File: src/rtl/rca_config_loader.sv
// rtl/rca_config_loader.sv - sequences latched RCA port addresses into the config register file
module rca_config_loader #(
  parameter int NUM_RCAS        = 3,
  parameter int NUM_READ_PORTS  = 2,
  parameter int NUM_WRITE_PORTS = 2
) (
  input  logic                               clk,
  input  logic                               rst_n,
  input  logic                               cfg_valid,
  output logic                               cfg_ready,
  input  logic [$clog2(NUM_RCAS)-1:0]        cfg_rca_sel,
  input  logic [5*NUM_READ_PORTS-1:0]        cfg_src_addrs,
  input  logic [5*NUM_WRITE_PORTS-1:0]       cfg_dest_addrs,
  input  logic                               cfg_abort,
  output logic                               cfg_done,
  output logic                               cfg_err,
  output logic                               busy,
  output logic                               wr_en,
  output logic [$clog2(NUM_RCAS)-1:0]        rca_sel_w,
  output logic [$clog2(NUM_READ_PORTS)-1:0]  src_port_sel,
  output logic [$clog2(NUM_WRITE_PORTS)-1:0] dest_port_sel,
  output logic                               src_dest_port,
  output logic [4:0]                         reg_addr
);

  localparam int RW = $clog2(NUM_RCAS);
  localparam int SW = $clog2(NUM_READ_PORTS);
  localparam int DW = $clog2(NUM_WRITE_PORTS);
  localparam int CW = (SW > DW) ? SW : DW;

  localparam logic [RW:0]   RCA_LIMIT = (RW+1)'(NUM_RCAS);
  localparam logic [CW-1:0] SRC_LAST  = CW'(NUM_READ_PORTS - 1);
  localparam logic [CW-1:0] DEST_LAST = CW'(NUM_WRITE_PORTS - 1);

  typedef enum logic [1:0] {
    S_IDLE = 2'd0,
    S_SRC  = 2'd1,
    S_DEST = 2'd2,
    S_DONE = 2'd3
  } state_t;

  state_t                       r_state;
  logic [CW-1:0]                r_cnt;
  logic [5*NUM_READ_PORTS-1:0]  r_src_addrs;
  logic [5*NUM_WRITE_PORTS-1:0] r_dest_addrs;

  logic [CW-1:0] w_cnt_inc;
  logic [4:0]    w_src_next;
  logic [4:0]    w_dest_next;
  logic          w_sel_ok;

  assign w_cnt_inc = r_cnt + CW'(1);
  assign w_sel_ok  = ({1'b0, cfg_rca_sel} < RCA_LIMIT);

  // Pick the latched address of the port that will be written next cycle
  always_comb begin
    w_src_next  = 5'd0;
    w_dest_next = 5'd0;
    for (int i = 0; i < NUM_READ_PORTS; i++) begin
      if (w_cnt_inc == CW'(i)) w_src_next = r_src_addrs[5*i +: 5];
    end
    for (int j = 0; j < NUM_WRITE_PORTS; j++) begin
      if (w_cnt_inc == CW'(j)) w_dest_next = r_dest_addrs[5*j +: 5];
    end
  end

  // Load FSM; every output is registered so the write tuple lines up with the state it belongs to
  always_ff @(posedge clk or negedge rst_n) begin
    if (!rst_n) begin
      r_state       <= S_IDLE;
      r_cnt         <= '0;
      r_src_addrs   <= '0;
      r_dest_addrs  <= '0;
      cfg_ready     <= 1'b0;
      cfg_done      <= 1'b0;
      cfg_err       <= 1'b0;
      busy          <= 1'b0;
      wr_en         <= 1'b0;
      rca_sel_w     <= '0;
      src_port_sel  <= '0;
      dest_port_sel <= '0;
      src_dest_port <= 1'b0;
      reg_addr      <= 5'd0;
    end else begin
      cfg_done <= 1'b0;
      cfg_err  <= 1'b0;
      case (r_state)
        S_IDLE: begin
          cfg_ready <= 1'b1;
          if (cfg_valid && cfg_ready) begin
            if (w_sel_ok) begin
              // Port 0 of the source side goes out straight from the inputs being latched
              r_src_addrs   <= cfg_src_addrs;
              r_dest_addrs  <= cfg_dest_addrs;
              r_cnt         <= '0;
              r_state       <= S_SRC;
              cfg_ready     <= 1'b0;
              busy          <= 1'b1;
              wr_en         <= 1'b1;
              rca_sel_w     <= cfg_rca_sel;
              src_dest_port <= 1'b0;
              src_port_sel  <= '0;
              reg_addr      <= cfg_src_addrs[4:0];
            end else begin
              cfg_err <= 1'b1;
            end
          end
        end
        S_SRC: begin
          if (cfg_abort) begin
            r_state   <= S_IDLE;
            r_cnt     <= '0;
            wr_en     <= 1'b0;
            busy      <= 1'b0;
            cfg_ready <= 1'b1;
          end else if (r_cnt == SRC_LAST) begin
            r_state       <= S_DEST;
            r_cnt         <= '0;
            src_dest_port <= 1'b1;
            dest_port_sel <= '0;
            reg_addr      <= r_dest_addrs[4:0];
          end else begin
            r_cnt        <= w_cnt_inc;
            src_port_sel <= w_cnt_inc[SW-1:0];
            reg_addr     <= w_src_next;
          end
        end
        S_DEST: begin
          if (cfg_abort) begin
            r_state   <= S_IDLE;
            r_cnt     <= '0;
            wr_en     <= 1'b0;
            busy      <= 1'b0;
            cfg_ready <= 1'b1;
          end else if (r_cnt == DEST_LAST) begin
            r_state  <= S_DONE;
            r_cnt    <= '0;
            wr_en    <= 1'b0;
            cfg_done <= 1'b1;
          end else begin
            r_cnt         <= w_cnt_inc;
            dest_port_sel <= w_cnt_inc[DW-1:0];
            reg_addr      <= w_dest_next;
          end
        end
        S_DONE: begin
          r_state   <= S_IDLE;
          busy      <= 1'b0;
          cfg_ready <= 1'b1;
        end
        default: begin
          r_state   <= S_IDLE;
          r_cnt     <= '0;
          wr_en     <= 1'b0;
          busy      <= 1'b0;
          cfg_ready <= 1'b1;
        end
      endcase
    end
  end

endmodule

File: config.mk
export PLATFORM = ihp-sg13g2
export DESIGN_NAME = rca_config_loader
export DESIGN_NICKNAME = d
export VERILOG_FILES = /design/src/rtl/rca_config_loader.sv
export SDC_FILE = /design/constraint.sdc
export NUM_CORES = 1
export LEC_CHECK = 0
export ABC_AREA = 1
export BUFFER_PORTS_ARGS = -buffer_cell sg13g2_buf_1
export CAP_MARGIN = 30
export CORE_MARGIN = 25
export CORE_UTILIZATION = 53
export DETAILED_ROUTE_END_ITERATION = 12
export PLACE_DENSITY = 0.8
export SYNTH_ARGS = -nofsm -noshare
export SYNTH_HDL_FRONTEND = slang
export SYNTH_SLANG_ARGS = --single-unit
File: constraint.sdc
create_clock -name clk -period 1.6 [get_ports clk]
set_clock_uncertainty 0.2 [all_clocks]
set_input_delay 0.32 -clock clk [delete_from_list [all_inputs] [get_ports clk]]
set_output_delay 0.32 -clock clk [all_outputs]
set_load 0.01 [all_outputs]
Yosys cells after proc, flatten, opt, wreduce, memory -nomap -nowiden

Cells that the tools add are included.

Equality and inequality tests: 14
Reductions and logical operators: 16
Magnitude comparators: 1
$add $sub $neg: 1
Mux-type cells: 45

Operator list:

| kind                                                                    | number |
|---|---|
| 5-bit two-way mux                                                       | 8 |
| 1-bit two-way mux                                                       | 22 |
| 5-bit AND reduction                                                     | 4 |
| 2-bit inequality test, second input constant                            | 8 |
| 5-bit case mux with 3 select lines                                      | 1 |
| 2-bit two-way mux                                                       | 6 |
| 1-bit case mux with 3 select lines                                      | 3 |
| 3-bit AND reduction                                                     | 3 |
| 1-bit case mux with 2 select lines                                      | 4 |
| 2-bit case mux with 4 select lines                                      | 1 |
| 3-bit inequality test, second input constant                            | 2 |
| 6-bit AND reduction                                                     | 1 |
| 2-bit nonzero test                                                      | 3 |
| 2-bit == test, second input constant                                    | 2 |
| 4-bit AND reduction                                                     | 1 |
| 3-bit nonzero test                                                      | 1 |
| 2-bit by 1-bit == test with 1-bit output, second input constant         | 1 |
| 2-bit logical NOT                                                       | 1 |
| 2-bit less-than comparator, second input constant                       | 1 |
| 2-bit by 1-bit inequality test with 1-bit output, second input constant | 1 |
| 2-bit OR reduction                                                      | 1 |
| 1-bit adder, second input constant                                      | 1 |
| 1-bit logical AND                                                       | 1 |

Flip-flop bits (word level): 38
Input port bits: 26
Output and inout bits: 15
Word-level logic and storage cells: 91

Longest topological paths before layout

Gate-level depths: netlist (run 1).

Word-level depth: 5
Gate-level depth with buffers: 9

Least setup slack after synthesis (run 1)

OpenSTA, ideal clock, no wires.

Kind: in2reg
From: input port cfg_valid
To: register r_dest_addrs[5]
Cell stages on the path: 6
Library setup time: 0.123 ns
Slack: 0.487 ns
Buffers on the path: 2
Arrival: 0.790 ns
Cell sequence: nand2_1 inv_1 nand3_1 buf_4 buf_4 a21oi_1

Cells in the longest elaborated chain, start to end: 2

Ends and longest elaborated chain:

| item                                 | line | text |
|---|---|---|
| from (decl)                          | 9    | `input logic cfg_valid,` |
| 1-bit logical AND                    | 90   | `if (cfg_valid && cfg_ready) begin` |
| 3-bit AND reduction (no source line) | n/a  |  |
| to (signal assigned)                 | 94   | `r_dest_addrs <= cfg_dest_addrs;` |
| to (decl)                            | 45   | `logic [5*NUM_WRITE_PORTS-1:0] r_dest_addrs;` |

Every way passes these cells.
A chain may end at the register's enable or synchronous reset.

Final worst setup path (run 1)

From: register r_state[1]
To: register r_dest_addrs[9]

Cells in the longest elaborated chain, start to end: 2

Ends and longest elaborated chain:

| item                                 | line | text |
|---|---|---|
| from (decl)                          | 42   | `state_t r_state;` |
| from (signal assigned)               | 70   | `r_state <= S_IDLE;` |
| from (signal assigned)               | 96   | `r_state <= S_SRC;` |
| from (signal assigned)               | 111  | `r_state <= S_IDLE;` |
| 2-bit logical NOT                    | 87   | `case (r_state)` |
| 3-bit AND reduction (no source line) | n/a  |  |

Every way passes these cells.

==> impl_metrics.tcl, run 1 <==
set metrics [dict create \
    run_status "completed" \
    syn2layout_area_growth_pct 15.6 \
    io_buffer_count 40 \
    max_slew.worst_pin.slew_ns 0.360 \
    grt_setup_unrepaired "no" \
    post-route-period-util_pct 81.8 \
    detailed_route_wl_um 4940 \
    post-synth-top-count-cell "nand2_1" \
    fp.dieH_um 125 \
    cellLeakagePower_nw 138 \
    fin_tns_setup_ns 0 \
    antenna_violations_before_repair 0 \
    dp_cells 233 \
    final_layout_size_suffix_gt1_share_pct 8.84 \
    antenna-diode-count 0 \
    timing.setup.critical_path_class "reg2reg" \
    post_cts.resized_instances 0 \
    syn-mean-instance-area_um2 16.0 \
    numCtsBuffers 9 \
    maxSlewViolCount 0 \
    nWellTaps 0 \
    holdCritPathClass "in2reg" \
    via_density 5.09 \
    r2r.worst_path.cells 5 \
    clockBufferDepth 2 \
    slew_headroom_pct 85.6 \
    routed-wl-metal4_um 60 \
    insertion_delay_ns 0.22 \
    setup_slack_ns 0.290 \
    num-fill-cells 272 \
    comb_power_share_pct 29.9 \
    report.power.total_w 0.00307 \
    crit_path_start_kind "flop" \
    gp_congestion 0.508 \
    synth_top_area_share_pct 54.4 \
    core_region_area_mm2 0.00534 \
    cp_max_fo 8 \
    detailedRoute.firstPassIterationCount 4 \
    detailroute.wirelength.metal3_um 2140 \
    ys.flop_type "dfrbpq_1" \
    critical_path_required_ns 1.50 \
    detail_route.iter0.violations 92 \
    total_switching_power_w 0.000852 \
    layoutNonFillerInstCount 249 \
    floorplan.io_pins 41 \
    synth-seq-cells 33 \
    htreeDepth 3 \
    fmaxAchievable_ghz 0.764 \
    syn_nets 212 \
    cts.reportedPaths.clkPinSlew_ns 0.04 \
    ys.warnings.count 1 \
    tritoncts_num_sinks 33 \
    final_nets 270 \
    p_int_w 0.00222 \
    synth_top_cell_by_area "dfrbpq_1" \
    initial_utilization_pct 55.6 \
    proportion_of_power_drawn_by_flip_flops_and_latches_pct 56.7 \
    grt_first_pass_wirelength_um 7850 \
    holdPathStages 3 \
    clkPwrFrac_pct 13.3 \
    dp_hpwl_um 4120 \
    ctsRootBufferMaster "buf_4" \
    seq_area_frac_synth_pct 54.4 \
    overflow_after_grt 0 \
    vias 1267 \
    mappedNetlistArea_mm2 0.00297 \
    power.share.switching_pct 27.7 \
    drt-metal2-wl_um 2740 \
    number_of_rows_created_at_floorplan 19 \
    top_post_synthesis_cells_by_area "dfrbpq_1 54%, nand2_1 10%, nor2_1 6.8%" \
    yosysUniqueCellTypes 21 \
    drc 0 \
    powerDensity_mw_per_mm2 895 \
    ctsHoldBuffers 0 \
    drv_cap 0 \
    post_synth_inst_count 186 \
    route.top_layer_used "Metal4" \
    die_w_um 125 \
    yosys-top-cells-count "41 x nand2_1, 33 x dfrbpq_1, 28 x nor2_1" \
    tritoncts_clock_tree "built" \
    post-place-ws_ns 0.133 \
    design.die.area_mm2 0.0156 \
    drt.antenna.violating_nets 0 \
    largest_vdd_supply_drop_mv 13.2 \
    post-route-min-period_ns 1.31 \
    postCtsSetupRepairBufs 0 \
    grt_pass1_vias 1271 \
    crit_end_element "flop" \
    timing.final.hold_violations 0 \
    cp_data_arrival_time_ns 1.21 \
    drv_fanout 0 \
    grtUsageTotal_pct 4.65 \
    drt-wirelength-per-cell_um 19.8 \
    pin_count_of_the_biggest_net_entering_global_routing 9 \
    timing.final.setup_violations 0 \
]
placed cells by master, fill, tap and decap left out, drive strengths merged:
cell type	n
nand3	5
buf	63
inv	26
o21ai	3
a21oi	14
nor2b	7
xnor2	1
dfrbpq	33
mux2	8
nor2	30
nand2	46
nand4	2
nor3	11
worst max-delay path, cell delays in order, from the launching register on:
cell and delay, ns:
dfrbpq_1 0.26, nor2_2 0.10, nand3_1 0.30, buf_2 0.20
nor2_1 0.08, a21oi_1 0.05
layer usage:
metal   vias up  global-route usage (%)
Metal1      742                       -
Metal2      509                    12.0
Metal3       16                    7.18
Metal5        -                       0
Metal4        0                       0
stage by stage:
| stage | util (%) | hold WS, ns | instance area [µm²] |
|---|---|---|---|
| finish | 64.3 | 0.0663 | 3430 |
| detailed placement | 61.1 | 0.0825 | 3270 |
| floorplan | - | 0.0690 | 2970 |
| global placement | 61.1 | 0.0793 | 3270 |
| CTS | 64.3 | 0.0616 | 3430 |
| global route | 64.3 | 0.0604 | 3430 |
power by group through the flow:
stage               Combinational [W]  Sequential [W]  Clock [W]
floorplan                    0.000717         0.00175          0
global placement             0.000923         0.00175          0
detailed placement           0.000928         0.00176          0
CTS                          0.000934         0.00175   0.000419
global route                  0.00106         0.00178   0.000454
finish                       0.000920         0.00174   0.000410
final cells by class:
class	instances	area, µm²	area share, %
clock buffers	9	131	3.80
clock inverters	7	38.1	1.11
inverters	19	105	3.06
multi-input cells	127	1120	32.8
flip-flops and latches	33	1620	47.1
repair buffers	54	419	12.2
registers in the layout (all words and copies together) (netlist names):
register	count
src_dest_port	1
rca_sel_w	2
r_dest_addrs	10
wr_en	1
src_port_sel	1
r_src_addrs	5
busy	1
cfg_err	1
dest_port_sel	1
r_state	2
r_cnt	1
cfg_ready	1
cfg_done	1
reg_addr	5
cells by family (layout without fill, tap and decap cells):
family,count (synthesis),in the layout,share of synthesized area [%]
simple gates,101,101,27.3
flops,33,33,54.4
buf+inv,26,89,7.70
compound gates,17,17,5.19
mux,8,8,4.89
xor+xnor,1,1,0.489
path summary, 6_finish.rpt:
check / from / end / slack, ns
max: r_state[1] / r_dest_addrs[9] / 0.29
min: cfg_dest_addrs[8] / r_dest_addrs[8] / 0.07
max reg2reg: r_state[1] / r_dest_addrs[9] / 0.29
min reg2reg: reg_addr[3] / reg_addr[3] / 0.09
max in group asynchronous: rst_n / src_dest_port / 0.71
min in group asynchronous: rst_n / r_src_addrs[5] / 0.21
(Power assumes the default switching activity.)
==> inputs of run 2 (changes only) <==
CORE_UTILIZATION = 48   (was 53)
PLACE_DENSITY = 0.77   (was 0.8)
clock period = 1.1 ns   (was 1.6 ns; I/O delays follow)
==> impl_metrics.tcl, run 2 (same netlist as run 1, synthesis figures left out) <==
set metrics [dict create \
    drt.antenna.violating_nets 0 \
    nWellTaps 0 \
    proportion_of_power_drawn_by_flip_flops_and_latches_pct 50.8 \
    gp_congestion 0.501 \
    p_int_w 0.00358 \
    max_slew.worst_pin.slew_ns 0.138 \
    pin_count_of_the_biggest_net_entering_global_routing 9 \
    ctsRootBufferMaster "buf_4" \
    cp_max_fo 8 \
    crit_end_element "flop" \
    largest_registers "r_dest_addrs (10), r_src_addrs (5), reg_addr (5)" \
    timing.final.hold_violations 0 \
    grt_first_pass_wirelength_um 9170 \
    post-route-min-period_ns 1.09 \
    global_route.usage.metal2_pct 13.6 \
    cp_data_arrival_time_ns 0.99 \
    holdCritPathClass "in2async" \
    number_of_flip_flops_under_the_largest_register_name 10 \
    detailed_route_wl_um 5980 \
    htreeDepth 3 \
    placement.cell_area_mm2 0.00351 \
    fmaxAchievable_ghz 0.919 \
    dp_hpwl_um 4400 \
    grtUsagemetal4_pct 0 \
    cellLeakagePower_nw 141 \
    final_layout_size_suffix_gt1_share_pct 21.6 \
    report.power.total_w 0.00501 \
    cp_max_delay_cell "dfrbpq_2" \
    io_buffer_count 40 \
    number_of_rows_created_at_floorplan 20 \
    antenna_violations_before_repair 0 \
    drv_fanout 0 \
    slew_headroom_pct 94.5 \
    final_nets 317 \
    cell_family_with_the_largest_share_of_critical_path_delay "flip-flops" \
    core_region_area_mm2 0.00588 \
    crit_reg_reg_startpoint "r_state[1]" \
    initial_utilization_pct 50.5 \
    powerDensity_mw_per_mm2 1200 \
    critical_path_required_ns 1.00 \
    via_density 4.96 \
    comb_power_share_pct 37.3 \
    drt-wirelength-per-cell_um 20.2 \
    clockBufferDepth 2 \
    tritoncts_num_sinks 33 \
    cts.reportedPaths.clkPinSlew_ns 0.04 \
    drv_cap 0 \
    antenna-diode-count 0 \
    floorplan.io_pins 41 \
    total_switching_power_w 0.00143 \
    die_w_um 129 \
    grt_setup_unrepaired "yes" \
    grt_pass1_vias 1495 \
    clkPwrFrac_pct 11.9 \
    run_status "completed" \
    startpoint "r_state[1]" \
    grtUsageTotal_pct 5.16 \
    path_buf_inv 2 \
    power.share.switching_pct 28.5 \
    detail_route.iter0.violations 87 \
    grt_use_metal3_pct 7.74 \
    maxSlewViolCount 0 \
    overflow_after_grt 0 \
    final_cell_mix "66 x buf_1, 34 x nand2_1, 29 x dfrbpq_1, 24 x inv_1, 21 x nor2_1" \
    largest_vdd_supply_drop_mv 9.67 \
    syn2layout_area_growth_pct 40.6 \
    timing.final.setup_violations 0 \
    worstPathCellList "nor2_2 > nand3_1 > buf_4 > buf_16 > mux2_1" \
    final_area_mm2 0.00418 \
    numCtsBuffers 9 \
    timing.critical_path.slowest_cell_delay_ns 0.22 \
    post-route-util_pct 71.0 \
    final_common_cell "buf_1" \
    post-route-period-util_pct 98.9 \
    num-fill-cells 253 \
    insertion_delay_ns 0.22 \
    timing.setup.critical_path_class "reg2reg" \
    regMostFlops "r_dest_addrs" \
    fp.dieH_um 129 \
    drc 0 \
    tritoncts_clock_tree "built" \
    detailedRoute.firstPassIterationCount 4 \
    design.die.area_mm2 0.0166 \
    grt_most_used_layer "Metal2" \
    crit_path_start_kind "flop" \
    vias 1467 \
]
-- run 2: power by group through the flow --
| stage | registers, W | logic, W | clock network (W) |
|---|---|---|---|
| floorplan | 0.00254 | 0.00104 | 0 |
| global placement | 0.00254 | 0.00149 | 0 |
| detailed placement | 0.00256 | 0.00151 | 0 |
| CTS | 0.00254 | 0.00161 | 0.000611 |
| global route | 0.00259 | 0.00210 | 0.000659 |
| finish | 0.00254 | 0.00187 | 0.000598 |
-- run 2: worst reg2reg max path, stage delays in order (launching register included) --
cell	delay [ns]
dfrbpq_2	0.22
nor2_2	0.09
nand3_1	0.11
buf_4	0.13
buf_16	0.09
mux2_1	0.13
-- run 2: layer usage --
metal	share of wire, %	up-vias	wire (µm)
Metal1	-	831	-
Metal2	58	606	3450
Metal3	39	30	2330
Metal4	3.2	0	192
Metal5	0	-	0
-- run 2: path summary, 6_finish.rpt --
check | to | slack [ns] | cells after the start
setup / recovery | r_dest_addrs[4] | 0.01 | 5
hold / removal | reg_addr[0] | 0.04 | 1
setup reg to reg | r_dest_addrs[4] | 0.01 | 5
hold reg to reg | wr_en | 0.09 | 2
max in group asynchronous | r_dest_addrs[7] | 0.41 | 3
min in group clk | src_port_sel | 0.08 | 4
-- run 2: area by class of cell --
class / count / area [µm²] / share of cell area (%)
multi-input combinational: 127 / 1220 / 29.3
clock buffer: 9 / 131 / 3.13
sequential: 33 / 1620 / 38.9
clock inverter: 7 / 38.1 / 0.912
timing repair buffer: 101 / 1050 / 25.2
inverter: 19 / 107 / 2.56
-- run 2: stage by stage --
step | std cells | setup slack, ns | hold slack, ns | TNS, ns
final | 296 | 0.0118 | 0.0427 | 0
after global routing | 296 | -0.0518 | 0.0290 | -0.582
after floorplan | 186 | 0.0136 | 0.0690 | 0
after global placement | 255 | -0.0555 | 0.0791 | -0.905
after CTS | 291 | 0.00126 | 0.0388 | 0
after detailed placement | 255 | -0.0746 | 0.0822 | -1.46
-- run 2: what timing repair did --
action	4_1_cts	5_1_grt
endpoints found under the hold margin	15	0
setup buffers	5	5
cloned	0	0
setup endpoints to repair	21	28
pin swaps	1	12
resized for setup	3	36
hold buffers	15	0
==> inputs of run 3 (changes only) <==
CORE_UTILIZATION = 57   (was 48)
PLACE_DENSITY = 0.86   (was 0.77)
SKIP_LAST_GASP = 1   (was unset)
clock period = 1.4 ns   (was 1.1 ns; I/O delays follow)
==> impl_metrics.tcl, run 3 (same netlist as run 1, synthesis figures left out) <==
set metrics [dict create \
    detailroute.wirelength.metal3_um 2130 \
    final_layout_size_suffix_gt1_share_pct 8.33 \
    powerDensity_mw_per_mm2 1020 \
    final_cell_mix "54 x buf_1, 41 x nand2_1, 33 x dfrbpq_1, 28 x nor2_1, 25 x inv_1" \
    drv_cap 0 \
    crit_path_start_kind "flop" \
    worstPathCellList "inv_2 > nand2_2 > nand2_2 > nand2_1 > nor2b_2 > nand2_1 > nand2_1" \
    post-route-period-util_pct 90.7 \
    max_slew.worst_pin.slew_ns 0.205 \
    cp_max_fo 8 \
    postCtsSetupRepairBufs 0 \
    routed-wl-metal4_um 53 \
    drt-wirelength-per-cell_um 20.3 \
    largest_registers "r_dest_addrs (10), r_src_addrs (5), reg_addr (5)" \
    holdCritPathClass "in2reg" \
    number_of_rows_created_at_floorplan 18 \
    core_region_area_mm2 0.00487 \
    vias 1292 \
    placement.cell_area_mm2 0.00329 \
    maxSlewViolCount 0 \
    post-route-util_pct 71.0 \
    regMostFlops "r_dest_addrs" \
    post_cts.resized_instances 0 \
    grt_pass1_vias 1358 \
    report.power.total_w 0.00354 \
    multi_input_comb_area_mm2 0.00112 \
    detailed_route_wl_um 5110 \
    drc 0 \
    cp_max_delay_cell "dfrbpq_1" \
    insertion_delay_ns 0.22 \
    num-fill-cells 234 \
    timing.critical_path.slowest_cell_delay_ns 0.30 \
    grt_first_pass_wirelength_um 8290 \
    final_area_mm2 0.00345 \
    cellLeakagePower_nw 106 \
    gp_congestion 0.532 \
    crit_end_element "flop" \
    timing.setup.critical_path_class "reg2reg" \
    numCtsBuffers 9 \
    drt.antenna.violating_nets 0 \
    ctsRootBufferMaster "buf_4" \
    floorplan.io_pins 41 \
    design.die.area_mm2 0.0149 \
    htreeDepth 3 \
    antenna-diode-count 0 \
    via_density 5.13 \
    fin_tns_setup_ns 0 \
    number_of_flip_flops_under_the_largest_register_name 10 \
    critPathMostFrequentCell "nand2_1" \
    cts.reportedPaths.clkPinSlew_ns 0.04 \
    post-route-min-period_ns 1.27 \
    tritoncts_num_sinks 33 \
    clockBufferDepth 2 \
    overflow_after_grt 0 \
    cp_data_arrival_time_ns 1.17 \
    grtUsageTotal_pct 5.28 \
    largest_vdd_supply_drop_mv 11.4 \
    drv_fanout 0 \
    run_status "completed" \
    detail_route.iter0.violations 169 \
    final_nets 273 \
    tritoncts_clock_tree "built" \
    drt-metal2-wl_um 2930 \
    timing.final.hold_violations 0 \
    critical_path_required_ns 1.30 \
    timing.final.setup_violations 0 \
    antenna_violations_before_repair 0 \
    fp.dieH_um 122 \
    detailedRoute.firstPassIterationCount 4 \
    io_buffer_count 40 \
    final_common_cell "buf_1" \
    dp_hpwl_um 4280 \
    grt_setup_unrepaired "no" \
    fmaxAchievable_ghz 0.787 \
    initial_utilization_pct 61.0 \
    ctsHoldBuffers 0 \
    area.sequential_mm2 0.00162 \
    slew_headroom_pct 91.8 \
    pin_count_of_the_biggest_net_entering_global_routing 9 \
    nWellTaps 0 \
    syn2layout_area_growth_pct 16.3 \
    die_w_um 122 \
]
## run 3: cell type report
cell class              instances  area share (%)
clock inverters                 7            1.10
clock buffers                   9            3.78
multi-input cells             127            32.6
repair buffers                 57            12.7
flip-flops and latches         33            46.8
inverters                      19            3.05
## run 3: per-stage QoR
stage               std cells  worst slack (ns)  hold slack [ns]
CTS                       252             0.133           0.0235
global route              252            0.0430           0.0214
detailed placement        236             0.116           0.0802
global placement          236             0.155           0.0746
floorplan                 186             0.314           0.0690
finish                    252             0.130           0.0316
## run 3: worst max-delay path: cells and delay by family (launching register included)
kind                   cells  cell delay [ns]
buffers and inverters      1             0.10
DFF                        1             0.30
and+or+nand+nor            6             0.55
## run 3: where the power goes
group / switching (W) / internal [W]
clock: 0.000217 / 0.000250
combinational: 0.000633 / 0.000443
sequential: 0.000142 / 0.00186
total: 0.000992 / 0.00255
## run 3: routing by layer
layer   GRT usage, %  part of all wire, %  up-vias
Metal1             -                    -      744
Metal2          13.8                   57      537
Metal3          7.98                   42       11
Metal4             0                  1.0        0
Metal5             0                    0        -
## run 3: worst paths after layout
| path | from | to | slack (ns) | cells after the start |
|---|---|---|---|---|
| min in group asynchronous | rst_n | reg_addr[4] | 0.18 | 1 |
| max | r_state[1] | reg_addr[0] | 0.13 | 7 |
| min | cfg_dest_addrs[9] | r_dest_addrs[9] | 0.03 | 3 |
| min reg2reg | reg_addr[1] | reg_addr[1] | 0.09 | 2 |
| max in group asynchronous | rst_n | r_dest_addrs[6] | 0.52 | 3 |
| max reg2reg | r_state[1] | reg_addr[0] | 0.13 | 7 |
